## config.mk

```make
export PLATFORM = asap7
export DESIGN_NAME = mem_port_arbiter
export DESIGN_NICKNAME = d
export VERILOG_FILES = /design/src/rtl/mem_port_arbiter.sv
export SDC_FILE = /design/constraint.sdc
export NUM_CORES = 1
export LEC_CHECK = 0
export BUFFER_PORTS_ARGS = -buffer_cell BUFx2_ASAP7_75t_R
export CAP_MARGIN = 20
export CORE_MARGIN = 2.5
export CORE_UTILIZATION = 45
export CORNER = BC
export DETAILED_ROUTE_END_ITERATION = 6
export PLACE_DENSITY_LB_ADDON = 0.3
export SLEW_MARGIN = 20
export SYNTH_ARGS = -nofsm -noshare
export SYNTH_HDL_FRONTEND = slang
export SYNTH_SLANG_ARGS = --single-unit
export TNS_END_PERCENT = 10
```

## constraint.sdc

```tcl
# times in ps, capacitances in fF
create_clock -name clock -period 440 [get_ports clock]
set_clock_uncertainty 10 [all_clocks]
set_input_delay 22 -clock clock [delete_from_list [all_inputs] [get_ports clock]]
set_output_delay 22 -clock clock [all_outputs]
set_load 2 [all_outputs]
```

## src/rtl/mem_port_arbiter.sv

```systemverilog
// mem_port_arbiter
//   Shares one unified memory between instruction fetch (if_*) and
//   load/store data (dm_*). Arbitration is round-robin. Each request is
//   range/alignment checked, then issued as a burst of word beats.
//   The memory's busy signal stalls the burst. Read data is handed back
//   to the owning port one cycle after each accepted beat.
//
// Ports
//   clock, reset_n          single clock, synchronous active-low reset
//   if_*/dm_* requests      req, addr, rw (1=read), size (beats 1/4/8/16), wdata
//   if_*/dm_* responses     gnt, wready, rdata, rvalid, done, err
//   mem_*                   address, data_in, access_size, rw, enable to memory;
//                           busy, data_out from memory
//
// state  | meaning
// -------+---------------------------------------------------------------
// IDLE   | no owner; pick a winner and check legality
// ERR    | one-cycle err pulse to the rejected requester
// BEAT   | owner holds memory; one beat per cycle while mem_busy is low
// RLAST  | read burst finished; last rvalid and done together
// DONE   | write burst finished; done pulse
module mem_port_arbiter #(
  parameter int unsigned           ADDR_WIDTH = 32,
  parameter int unsigned           DATA_WIDTH = 32,
  parameter logic [ADDR_WIDTH-1:0] START_ADDR = 32'h80020000,
  parameter int unsigned           DEPTH      = 1048576
) (
  input  logic                  clock,
  input  logic                  reset_n,
  input  logic                  if_req,
  input  logic [ADDR_WIDTH-1:0] if_addr,
  input  logic                  if_rw,
  input  logic [1:0]            if_size,
  input  logic [DATA_WIDTH-1:0] if_wdata,
  input  logic                  dm_req,
  input  logic [ADDR_WIDTH-1:0] dm_addr,
  input  logic                  dm_rw,
  input  logic [1:0]            dm_size,
  input  logic [DATA_WIDTH-1:0] dm_wdata,
  output logic                  if_gnt,
  output logic                  if_wready,
  output logic [DATA_WIDTH-1:0] if_rdata,
  output logic                  if_rvalid,
  output logic                  if_done,
  output logic                  if_err,
  output logic                  dm_gnt,
  output logic                  dm_wready,
  output logic [DATA_WIDTH-1:0] dm_rdata,
  output logic                  dm_rvalid,
  output logic                  dm_done,
  output logic                  dm_err,
  output logic [ADDR_WIDTH-1:0] mem_address,
  output logic [DATA_WIDTH-1:0] mem_data_in,
  output logic [1:0]            mem_access_size,
  output logic                  mem_rw,
  output logic                  mem_enable,
  input  logic                  mem_busy,
  input  logic [DATA_WIDTH-1:0] mem_data_out
);

  typedef enum logic [2:0] {
    S_IDLE  = 3'd0,
    S_ERR   = 3'd1,
    S_BEAT  = 3'd2,
    S_RLAST = 3'd3,
    S_DONE  = 3'd4
  } state_t;

  // One past the last valid byte, kept one bit wider so the end-of-burst
  // compare cannot wrap.
  localparam logic [ADDR_WIDTH:0] LP_END = {1'b0, START_ADDR} + {1'b0, DEPTH};

  state_t                r_state;
  state_t                w_state_nxt;

  logic                  r_ptr;      // 0 = fetch has priority on a tie, 1 = data
  logic                  r_owner;    // 0 = fetch, 1 = data
  logic [ADDR_WIDTH-1:0] r_base;
  logic                  r_rw;
  logic [1:0]            r_size;
  logic [4:0]            r_beat;
  logic                  r_rd_pend;  // a read beat was accepted last cycle

  logic                  w_any_req;
  logic                  w_pick_dm;
  logic [ADDR_WIDTH-1:0] w_req_addr;
  logic                  w_req_rw;
  logic [1:0]            w_req_size;
  logic [6:0]            w_req_bytes;
  logic [ADDR_WIDTH:0]   w_req_end;
  logic                  w_legal;
  logic [4:0]            w_last_idx;
  logic                  w_accept;
  logic                  w_last_beat;
  logic [ADDR_WIDTH-1:0] w_offset;

  // Winner selection and legality of the winner's request
  assign w_any_req = if_req | dm_req;

  always_comb begin
    w_pick_dm = 1'b0;
    if (dm_req && !if_req) begin
      w_pick_dm = 1'b1;
    end else if (dm_req && if_req) begin
      w_pick_dm = r_ptr;
    end
  end

  assign w_req_addr = w_pick_dm ? dm_addr : if_addr;
  assign w_req_rw   = w_pick_dm ? dm_rw   : if_rw;
  assign w_req_size = w_pick_dm ? dm_size : if_size;

  always_comb begin
    w_req_bytes = 7'd4;
    case (w_req_size)
      2'b00:   w_req_bytes = 7'd4;
      2'b01:   w_req_bytes = 7'd16;
      2'b10:   w_req_bytes = 7'd32;
      default: w_req_bytes = 7'd64;
    endcase
  end

  assign w_req_end = {1'b0, w_req_addr} + {{(ADDR_WIDTH-6){1'b0}}, w_req_bytes};
  assign w_legal   = (w_req_addr[1:0] == 2'b00) &&
                     (w_req_addr >= START_ADDR) &&
                     (w_req_end <= LP_END);

  // Burst progress
  always_comb begin
    w_last_idx = 5'd0;
    case (r_size)
      2'b00:   w_last_idx = 5'd0;
      2'b01:   w_last_idx = 5'd3;
      2'b10:   w_last_idx = 5'd7;
      default: w_last_idx = 5'd15;
    endcase
  end

  assign w_accept    = (r_state == S_BEAT) && !mem_busy;
  assign w_last_beat = (r_beat == w_last_idx);
  assign w_offset    = {{(ADDR_WIDTH-7){1'b0}}, r_beat, 2'b00};

  // State register
  always_ff @(posedge clock) begin
    if (!reset_n) begin
      r_state <= S_IDLE;
    end else begin
      r_state <= w_state_nxt;
    end
  end

  // Next-state logic
  always_comb begin
    w_state_nxt = r_state;
    case (r_state)
      S_IDLE: begin
        if (w_any_req) begin
          w_state_nxt = w_legal ? S_BEAT : S_ERR;
        end
      end
      S_ERR:   w_state_nxt = S_IDLE;
      S_BEAT: begin
        if (w_accept && w_last_beat) begin
          w_state_nxt = r_rw ? S_RLAST : S_DONE;
        end
      end
      S_RLAST: w_state_nxt = S_IDLE;
      S_DONE:  w_state_nxt = S_IDLE;
      default: w_state_nxt = S_IDLE;
    endcase
  end

  // Latched transaction attributes, beat counter, priority pointer
  always_ff @(posedge clock) begin
    if (!reset_n) begin
      r_ptr     <= 1'b0;
      r_owner   <= 1'b0;
      r_base    <= '0;
      r_rw      <= 1'b0;
      r_size    <= 2'b00;
      r_beat    <= 5'd0;
      r_rd_pend <= 1'b0;
    end else begin
      r_rd_pend <= w_accept && r_rw;
      case (r_state)
        S_IDLE: begin
          // The owner is latched even for a rejected request so ERR
          // knows which port to flag.
          if (w_any_req) begin
            r_owner <= w_pick_dm;
            r_base  <= w_req_addr;
            r_rw    <= w_req_rw;
            r_size  <= w_req_size;
            r_beat  <= 5'd0;
          end
        end
        S_BEAT: begin
          if (w_accept) begin
            r_beat <= r_beat + 5'd1;
          end
        end
        S_ERR, S_RLAST, S_DONE: r_ptr <= ~r_owner;
        default: ;
      endcase
    end
  end

  // Outputs
  always_comb begin
    if_gnt          = 1'b0;
    dm_gnt          = 1'b0;
    if_wready       = 1'b0;
    dm_wready       = 1'b0;
    if_rvalid       = 1'b0;
    dm_rvalid       = 1'b0;
    if_rdata        = '0;
    dm_rdata        = '0;
    if_done         = 1'b0;
    dm_done         = 1'b0;
    if_err          = 1'b0;
    dm_err          = 1'b0;
    mem_enable      = 1'b0;
    mem_rw          = 1'b0;
    mem_access_size = 2'b00;
    mem_address     = '0;
    mem_data_in     = '0;

    case (r_state)
      S_ERR: begin
        if_err = ~r_owner;
        dm_err = r_owner;
      end
      S_BEAT: begin
        if_gnt          = ~r_owner;
        dm_gnt          = r_owner;
        mem_enable      = 1'b1;
        mem_rw          = r_rw;
        mem_access_size = r_size;
        mem_address     = r_base + w_offset;
        if (!r_rw) begin
          mem_data_in = r_owner ? dm_wdata : if_wdata;
          if_wready   = w_accept && !r_owner;
          dm_wready   = w_accept && r_owner;
        end
      end
      S_RLAST, S_DONE: begin
        if_gnt  = ~r_owner;
        dm_gnt  = r_owner;
        if_done = ~r_owner;
        dm_done = r_owner;
      end
      default: ;
    endcase

    // Read data comes back the cycle after its beat, whatever the state.
    if (r_rd_pend) begin
      if (r_owner) begin
        dm_rvalid = 1'b1;
        dm_rdata  = mem_data_out;
      end else begin
        if_rvalid = 1'b1;
        if_rdata  = mem_data_out;
      end
    end
  end

endmodule

```

==> results.md, run 1 <==
- Slowest stage delay, CP: 54 ps
- Synth unique cells: 35
- Vias in the first global route: 6,409
- Port buffer count: 312
- Number of core rows: 47
- Syn Inst Count: 679
- VDD IR max: 0.00210 V
- M4 Resource Use GR: 0.0796
- Max-Slew Margin vs Limit: 0.468
- Layout area overhead: 30.8%
- Post-Syn Nets: 852
- Syn avg cell area: 0.111 um^2
- Worst Slack Setup Final: 14.1 ps
- Via count: 7,675
- Initial DRC Count: 212
- Seq/Total Area, Yosys: 0.178
- Most numerous cell in the Yosys netlist: AND3x1
- Overall global routing resource usage: 0.0979
- CTS sink count: 46
- Count of final hold-check violations: 0
- Measured slew at the worst slew-check pin: 170 ps
- Final period util: 0.968
- Placer Congestion: 0.564
- Iteration count of the initial detailed-routing pass: 4
- Leading area contributor after synthesis: DFFHQNx1
- Final WL: 2830 um
- Post-DP HPWL: 2430 um
- Share of the synthesized area in the top cell type: 0.178
- # hold bufs at CTS: 0
- Largest net degree at the start of global routing: 47
- Ys async rst share: 0
- M2 GRT Util: 0.203
- Antenna Cells: 0
- DIE HEIGHT: 18.0 um
- Total CTS buffers: 5
- WS Path Type: flip-flop to output port
- Fin crit period: 426 ps
- Worst path arrival time: 394 ps
- Crit start category: flip-flop
- DR WL/cell: 2.70 um
- Unrepaired setup endpoints after global routing: false
- Pins Over Slew Limit: 0
- Worst-skew pair later-pin latency: 43 ps
- Clk buf depth: 2
- Warnings, synthesis: 1
- Cell area after synthesis: 75.6 um^2
- Max Fclk: 2350 MHz
- Worst path buffer plus inverter count: 1
- DRC errors left: 0
- Max stage delay cell, worst path: OR4x1
- Top FF cell, synth: DFFHQNx1
- Maximum Capacitance Violations: 0
- Crit end category: output port
- H-Tree Level Count: 2
- DP Worst Slack: 65.0 ps
- CP Cell Sequence: OA22x2 -> OA22x2 -> OA31x2 -> OR5x1 -> OR5x1 -> OR4x1 -> OR3x1 -> XOR2x2 -> AND2x2 -> BUFx2
- CTS tree: built
- Share of post-route cells with drive strength above 1: 0.557
- Post-CTS Setup Bufs: 0
- Initial Util: 0.461
- M3 Use GR: 0.171
- Post-CTS resize count: 0
- Pwr dens: 6710 nW/um^2
- Top post-synthesis cells by area: DFFHQNx1 (18%), AND3x1 (11%), AND2x2 (8.1%)
- Core ar.: 164 um^2
- Clock-pin slew on the worst setup and hold paths: 19 ps
- Ports: 313
- GRT overflow: 0
- Post-layout nets: 1,123
- Via density: 7.34
- Finish-stage setup viols: 0
- Routed Antenna Nets: 0
- Global-route wire length before repair: 4000 um
- # fillers: 983
- Worst Path Required: 408 ps
- CP Max Fanout: 11
- Die Footprint: 322 um^2
- Outcome: finished, final reports clean
- Top cells by instance count after synthesis: AND3x1 (98), AND2x2 (70), BUFx2 (56), NAND2x1 (55), OA211x2 (47)
- Worst Hold Class: input pin to flip-flop
- Root buf cell: BUFx4
- TNS Setup: 0 ps
- P_leak: 0.0665 uW
- Critical path's top delay family: simple AND/OR/NAND/NOR gates
- Yosys reg bits: 46
- Global-route layer with the greatest usage: M2
- Die width: 18.0 um
## path summary, 6_finish.rpt
path                     startpoint                       to  slack, ps  depth (start not counted)
max          r_beat[1]$_SDFFE_PN0P_          mem_address[31]         14                         10
min                           if_rw        r_rw$_SDFFE_PN0P_          2                          3
min reg2reg       r_rw$_SDFFE_PN0P_  r_state[2]$_SDFFE_PN0P_         41                          1
max reg2reg      r_ptr$_SDFFE_PN0P_  r_state[1]$_SDFFE_PN0P_         66                          9
## cell usage in the layout, fill, tap and decap left out, drive strengths merged, types with 10 or more instances in the layout
master | synthesis | routed
XNOR2 | 14 | 14
OA211 | 47 | 47
XOR2 | 10 | 10
DFFHQN | 46 | 46
AO21 | 45 | 45
AND4 | 24 | 24
INV | 27 | 27
NAND2 | 55 | 55
AND3 | 98 | 98
AOI21 | 11 | 11
OAI21 | 11 | 11
OR3 | 17 | 17
OA21 | 18 | 18
NOR2 | 18 | 18
OR2 | 25 | 25
AO22 | 32 | 32
BUF | 58 | 330
AND2 | 70 | 70
## worst reg2reg max path, stage by stage, from the launching register on
cell	delay, ps
DFFHQNx1	47
NAND2x1	56
AND3x1	36
OR2x2	22
AO32x1	59
AND5x1	42
XNOR2x2	22
AND4x1	25
AND5x1	30
AO32x1	18
## stage by stage
stage	power [uW]	utilization	std cells	hold WS, ps	cell area (um^2)
after floorplan	467	-	679	35.6	75.6
after global placement	535	0.596	1037	39.8	97.6
after detailed placement	536	0.596	1037	40.4	97.6
after CTS	663	0.604	1045	0.693	98.9
after global routing	683	0.604	1045	1.11	98.9
final	663	0.604	1045	1.79	98.9
## cell type report
type | count | area [um^2] | share of cell area
Clock buffer | 8 | 1.30 | 0.0131
Inverter | 27 | 1.18 | 0.0119
Multi-Input combinational cell | 548 | 56.6 | 0.573
Sequential cell | 46 | 13.4 | 0.136
Tap cell | 94 | 2.74 | 0.0277
Timing Repair Buffer | 322 | 23.6 | 0.239
## metal layers
layer  wire (um)  part of all wire
M4           526              0.19
M5           133             0.047
M7             0                 0
M2          1020              0.36
M6             0                 0
M3          1140              0.40
## kinds of logic (layout without fill, tap and decap cells)
family,Yosys count,after routing,share of synthesized area
DFF,46,46,0.178
and+or+nand+nor,334,334,0.403
xor gates and xnor gates,24,24,0.0509
AOI/OAI and AO/OA,186,186,0.286
buffers and inverters,85,357,0.0735
adders and majority gates,4,4,0.00888
## sequential cells by signal, summed over array words and instances (netlist names)
register	cells
r_size	2
r_ptr	1
r_owner	1
r_base	32
r_state	3
r_rw	1
r_rd_pend	1
r_beat	5
## power breakdown
group	internal, uW	leakage (uW)	switching, uW	total (uW)
registers	195	0.00741	34.2	229
logic	155	0.0580	148	303
clock network	78.2	0.00115	53.7	132
Power figures use the tool's default switching activity.
==> inputs of run 2 (changes only) <==
--- a/config.mk
+++ b/config.mk
@@ -7,8 +7,10 @@
 export LEC_CHECK = 0
 export BUFFER_PORTS_ARGS = -buffer_cell BUFx2_ASAP7_75t_R
 export CAP_MARGIN = 20
+export CELL_PAD_IN_SITES_DETAIL_PLACEMENT = 1
+export CELL_PAD_IN_SITES_GLOBAL_PLACEMENT = 1
 export CORE_MARGIN = 2.5
-export CORE_UTILIZATION = 45
+export CORE_UTILIZATION = 34
 export CORNER = BC
 export DETAILED_ROUTE_END_ITERATION = 6
 export PLACE_DENSITY_LB_ADDON = 0.3
==> results.md, run 2 (synthesis results as in run 1) <==
- Overall global routing resource usage: 0.0873 (-0.0106)
- Final period util: 0.960 (-0.00814)
- Number of core rows: 54 (+15%)
- Antenna Cells: 0 (unchanged)
- Max stage delay cell, worst path: DFFHQNx1
- Iteration count of the initial detailed-routing pass: 2 (-2)
- Initial DRC Count: 263 (+24%)
- Reg with most FFs: r_base
- Worst path arrival time: 390 ps (-4 ps)
- Ports: 313 (unchanged)
- GRT overflow: 0 (unchanged)
- Post-CTS resize count: 0 (unchanged)
- Largest net degree at the start of global routing: 47 (unchanged)
- Total CTS buffers: 5 (unchanged)
- Share of post-route cells with drive strength above 1: 0.558 (+0.00105)
- Max-Slew Margin vs Limit: 0.469 (+0.00104)
- Unrepaired setup endpoints after global routing: false
- Comb power frac: 0.471 (+0.015)
- Post-layout nets: 1,123 (unchanged)
- Sequential share of power: 0.353 (+0.008)
- H-Tree Level Count: 2 (unchanged)
- Worst-skew pair later-pin latency: 44 ps (about the same)
- Maximum Capacitance Violations: 0 (unchanged)
- CP Max Fanout: 11 (unchanged)
- FF-to-FF setup slack: 70 ps (+4 ps)
- Largest regs: r_base: 32 flops, r_beat: 5 flops, r_state: 3 flops
- Layout area overhead: 31.1%
- WS Path Type: flip-flop to output port
- Port buffer count: 312 (unchanged)
- Fin crit period: 422 ps (-3.58 ps)
- VDD IR max: 0.00169 V (-20%)
- DIE HEIGHT: 19.9 um (+11%)
- Pins Over Slew Limit: 0 (unchanged)
- CP Cell Sequence: OA22x2 -> OA22x2 -> OA31x2 -> OR5x1 -> OR5x1 -> OR4x2 -> OR3x1 -> XOR2x2 -> AND2x2 -> BUFx2
- P_leak: 0.0664 uW (-0.22%)
- Worst path buffer plus inverter count: 1 (unchanged)
- Worst R2R Path Depth: 10 (+1)
- Die Footprint: 396 um^2 (+23%)
- Min-Delay Endpoint: r_rw$_SDFFE_PN0P_
- Largest register FFs: 32 (unchanged)
- Core ar.: 217 um^2 (+32%)
- Measured slew at the worst slew-check pin: 170 ps (-0.332 ps)
- DRC errors left: 0 (unchanged)
- Via count: 7,646 (-0.38%)
- Initial Util: 0.349 (-0.112)
- Post-CTS Setup Bufs: 0 (unchanged)
- Vias in the first global route: 6,885 (+7.4%)
- TNS Setup: 0 ps (unchanged)
- Clk buf depth: 2 (unchanged)
- Hold Crit Start: if_rw
- Crit start category: flip-flop
- Worst Hold Class: input pin to flip-flop
- Net Sw Power: 240 uW (+1.6%)
- Commonest non-fill, non-tap cell in the layout: BUFx2
- DR WL/cell: 2.90 um (+7.4%)
- P_int: 409 uW (-4.4%)
- Clock-pin slew on the worst setup and hold paths: 21 ps (about the same)
- Worst setup path startpoint: r_beat[1]$_SDFFE_PN0P_
- # hold bufs at CTS: 0 (unchanged)
- Global-route wire length before repair: 4320 um (+8.1%)
- Max Fclk: 2370 MHz (+0.85%)
- CTS sink count: 46 (unchanged)
- Clock power frac: 0.177 (-0.022)
- FF-to-FF Start: r_ptr$_SDFFE_PN0P_
- CTS tree: built
- Slowest stage delay, CP: 54 ps (about the same)
- Crit end category: output port
- Final WL: 3080 um (+8.8%)
- Routed Antenna Nets: 0 (unchanged)
- Count of final hold-check violations: 0 (unchanged)
- Worst R2R End: r_state[1]$_SDFFE_PN0P_
- Pwr dens: 6540 nW/um^2 (-2.5%)
- # fillers: 1,614 (+64%)
- Finish-stage setup viols: 0 (unchanged)
- Die width: 19.9 um (+11%)
- Hold depth: 3 (unchanged)
- Via density: 7.22 (-1.7%)
- Root buf cell: BUFx4
- Commonest non-fill, non-tap cells in the layout: BUFx2 (312), AND3x1 (98), AND2x2 (70), NAND2x1 (55), OA211x2 (47)
- Outcome: finished, final reports clean
- Critical path's top delay family: simple AND/OR/NAND/NOR gates
- Switching share of power: 0.369 (+0.0140)
- Post-DP HPWL: 2660 um (+9.2%)
- Pwr Total: 648 uW (-2.3%)
- Worst Path Required: 408 ps (about the same)
- Placer Congestion: 0.547 (-2.9%)
==> run 2: layout make-up <==
type | instances | area (um^2) | share of cell area
timing repair buffer | 322 | 23.7 | 0.239
sequential | 46 | 13.4 | 0.135
clock inverter | 1 | 0.0729 | 0.000736
tap | 108 | 3.15 | 0.0318
clock buffer | 7 | 0.977 | 0.00986
inverter | 27 | 1.18 | 0.0119
multi-input combinational | 548 | 56.6 | 0.571
==> run 2: layer usage <==
metal	routed length (um)	share of wire	track usage
M4	554	0.18	0.0700
M3	1230	0.40	0.154
M6	0	0	0
M7	0	0	0
M2	1160	0.38	0.184
M5	129	0.042	0.0223
==> run 2: worst max-delay path by stage <==
stage / to / slack, ps / depth (start not counted)
floorplan: r_state[1]$_SDFFE_PN0P_ / 99 / 13
global placement: mem_address[31] / 64 / 10
detailed placement: mem_address[31] / 60 / 10
CTS: mem_address[31] / 9 / 10
global route: mem_address[31] / 8 / 10
finish: mem_address[31] / 18 / 10
==> run 2: power groups by stage <==
stage	sequential (uW)	clock (uW)	combinational, uW
floorplan	230	0	237
global placement	235	0	304
detailed placement	235	0	306
CTS	229	115	306
global route	231	119	320
finish	229	115	305
==> run 2: through the flow <==
step	cells	cell area [um^2]	hold WS (ps)	utilization	setup WS, ps
after floorplan	679	75.6	35.6	-	98.8
after global placement	1051	98.0	40.0	0.453	64.4
after detailed placement	1051	98.0	40.0	0.453	60.1
after CTS	1059	99.1	1.23	0.458	8.98
after global routing	1059	99.1	2.17	0.458	8.43
final	1059	99.1	2.38	0.458	17.7
==> run 2: worst min-delay path, cell delays in order <==
cell	delay, ps
BUFx2	11
AO21x1	14
OA211x2	21
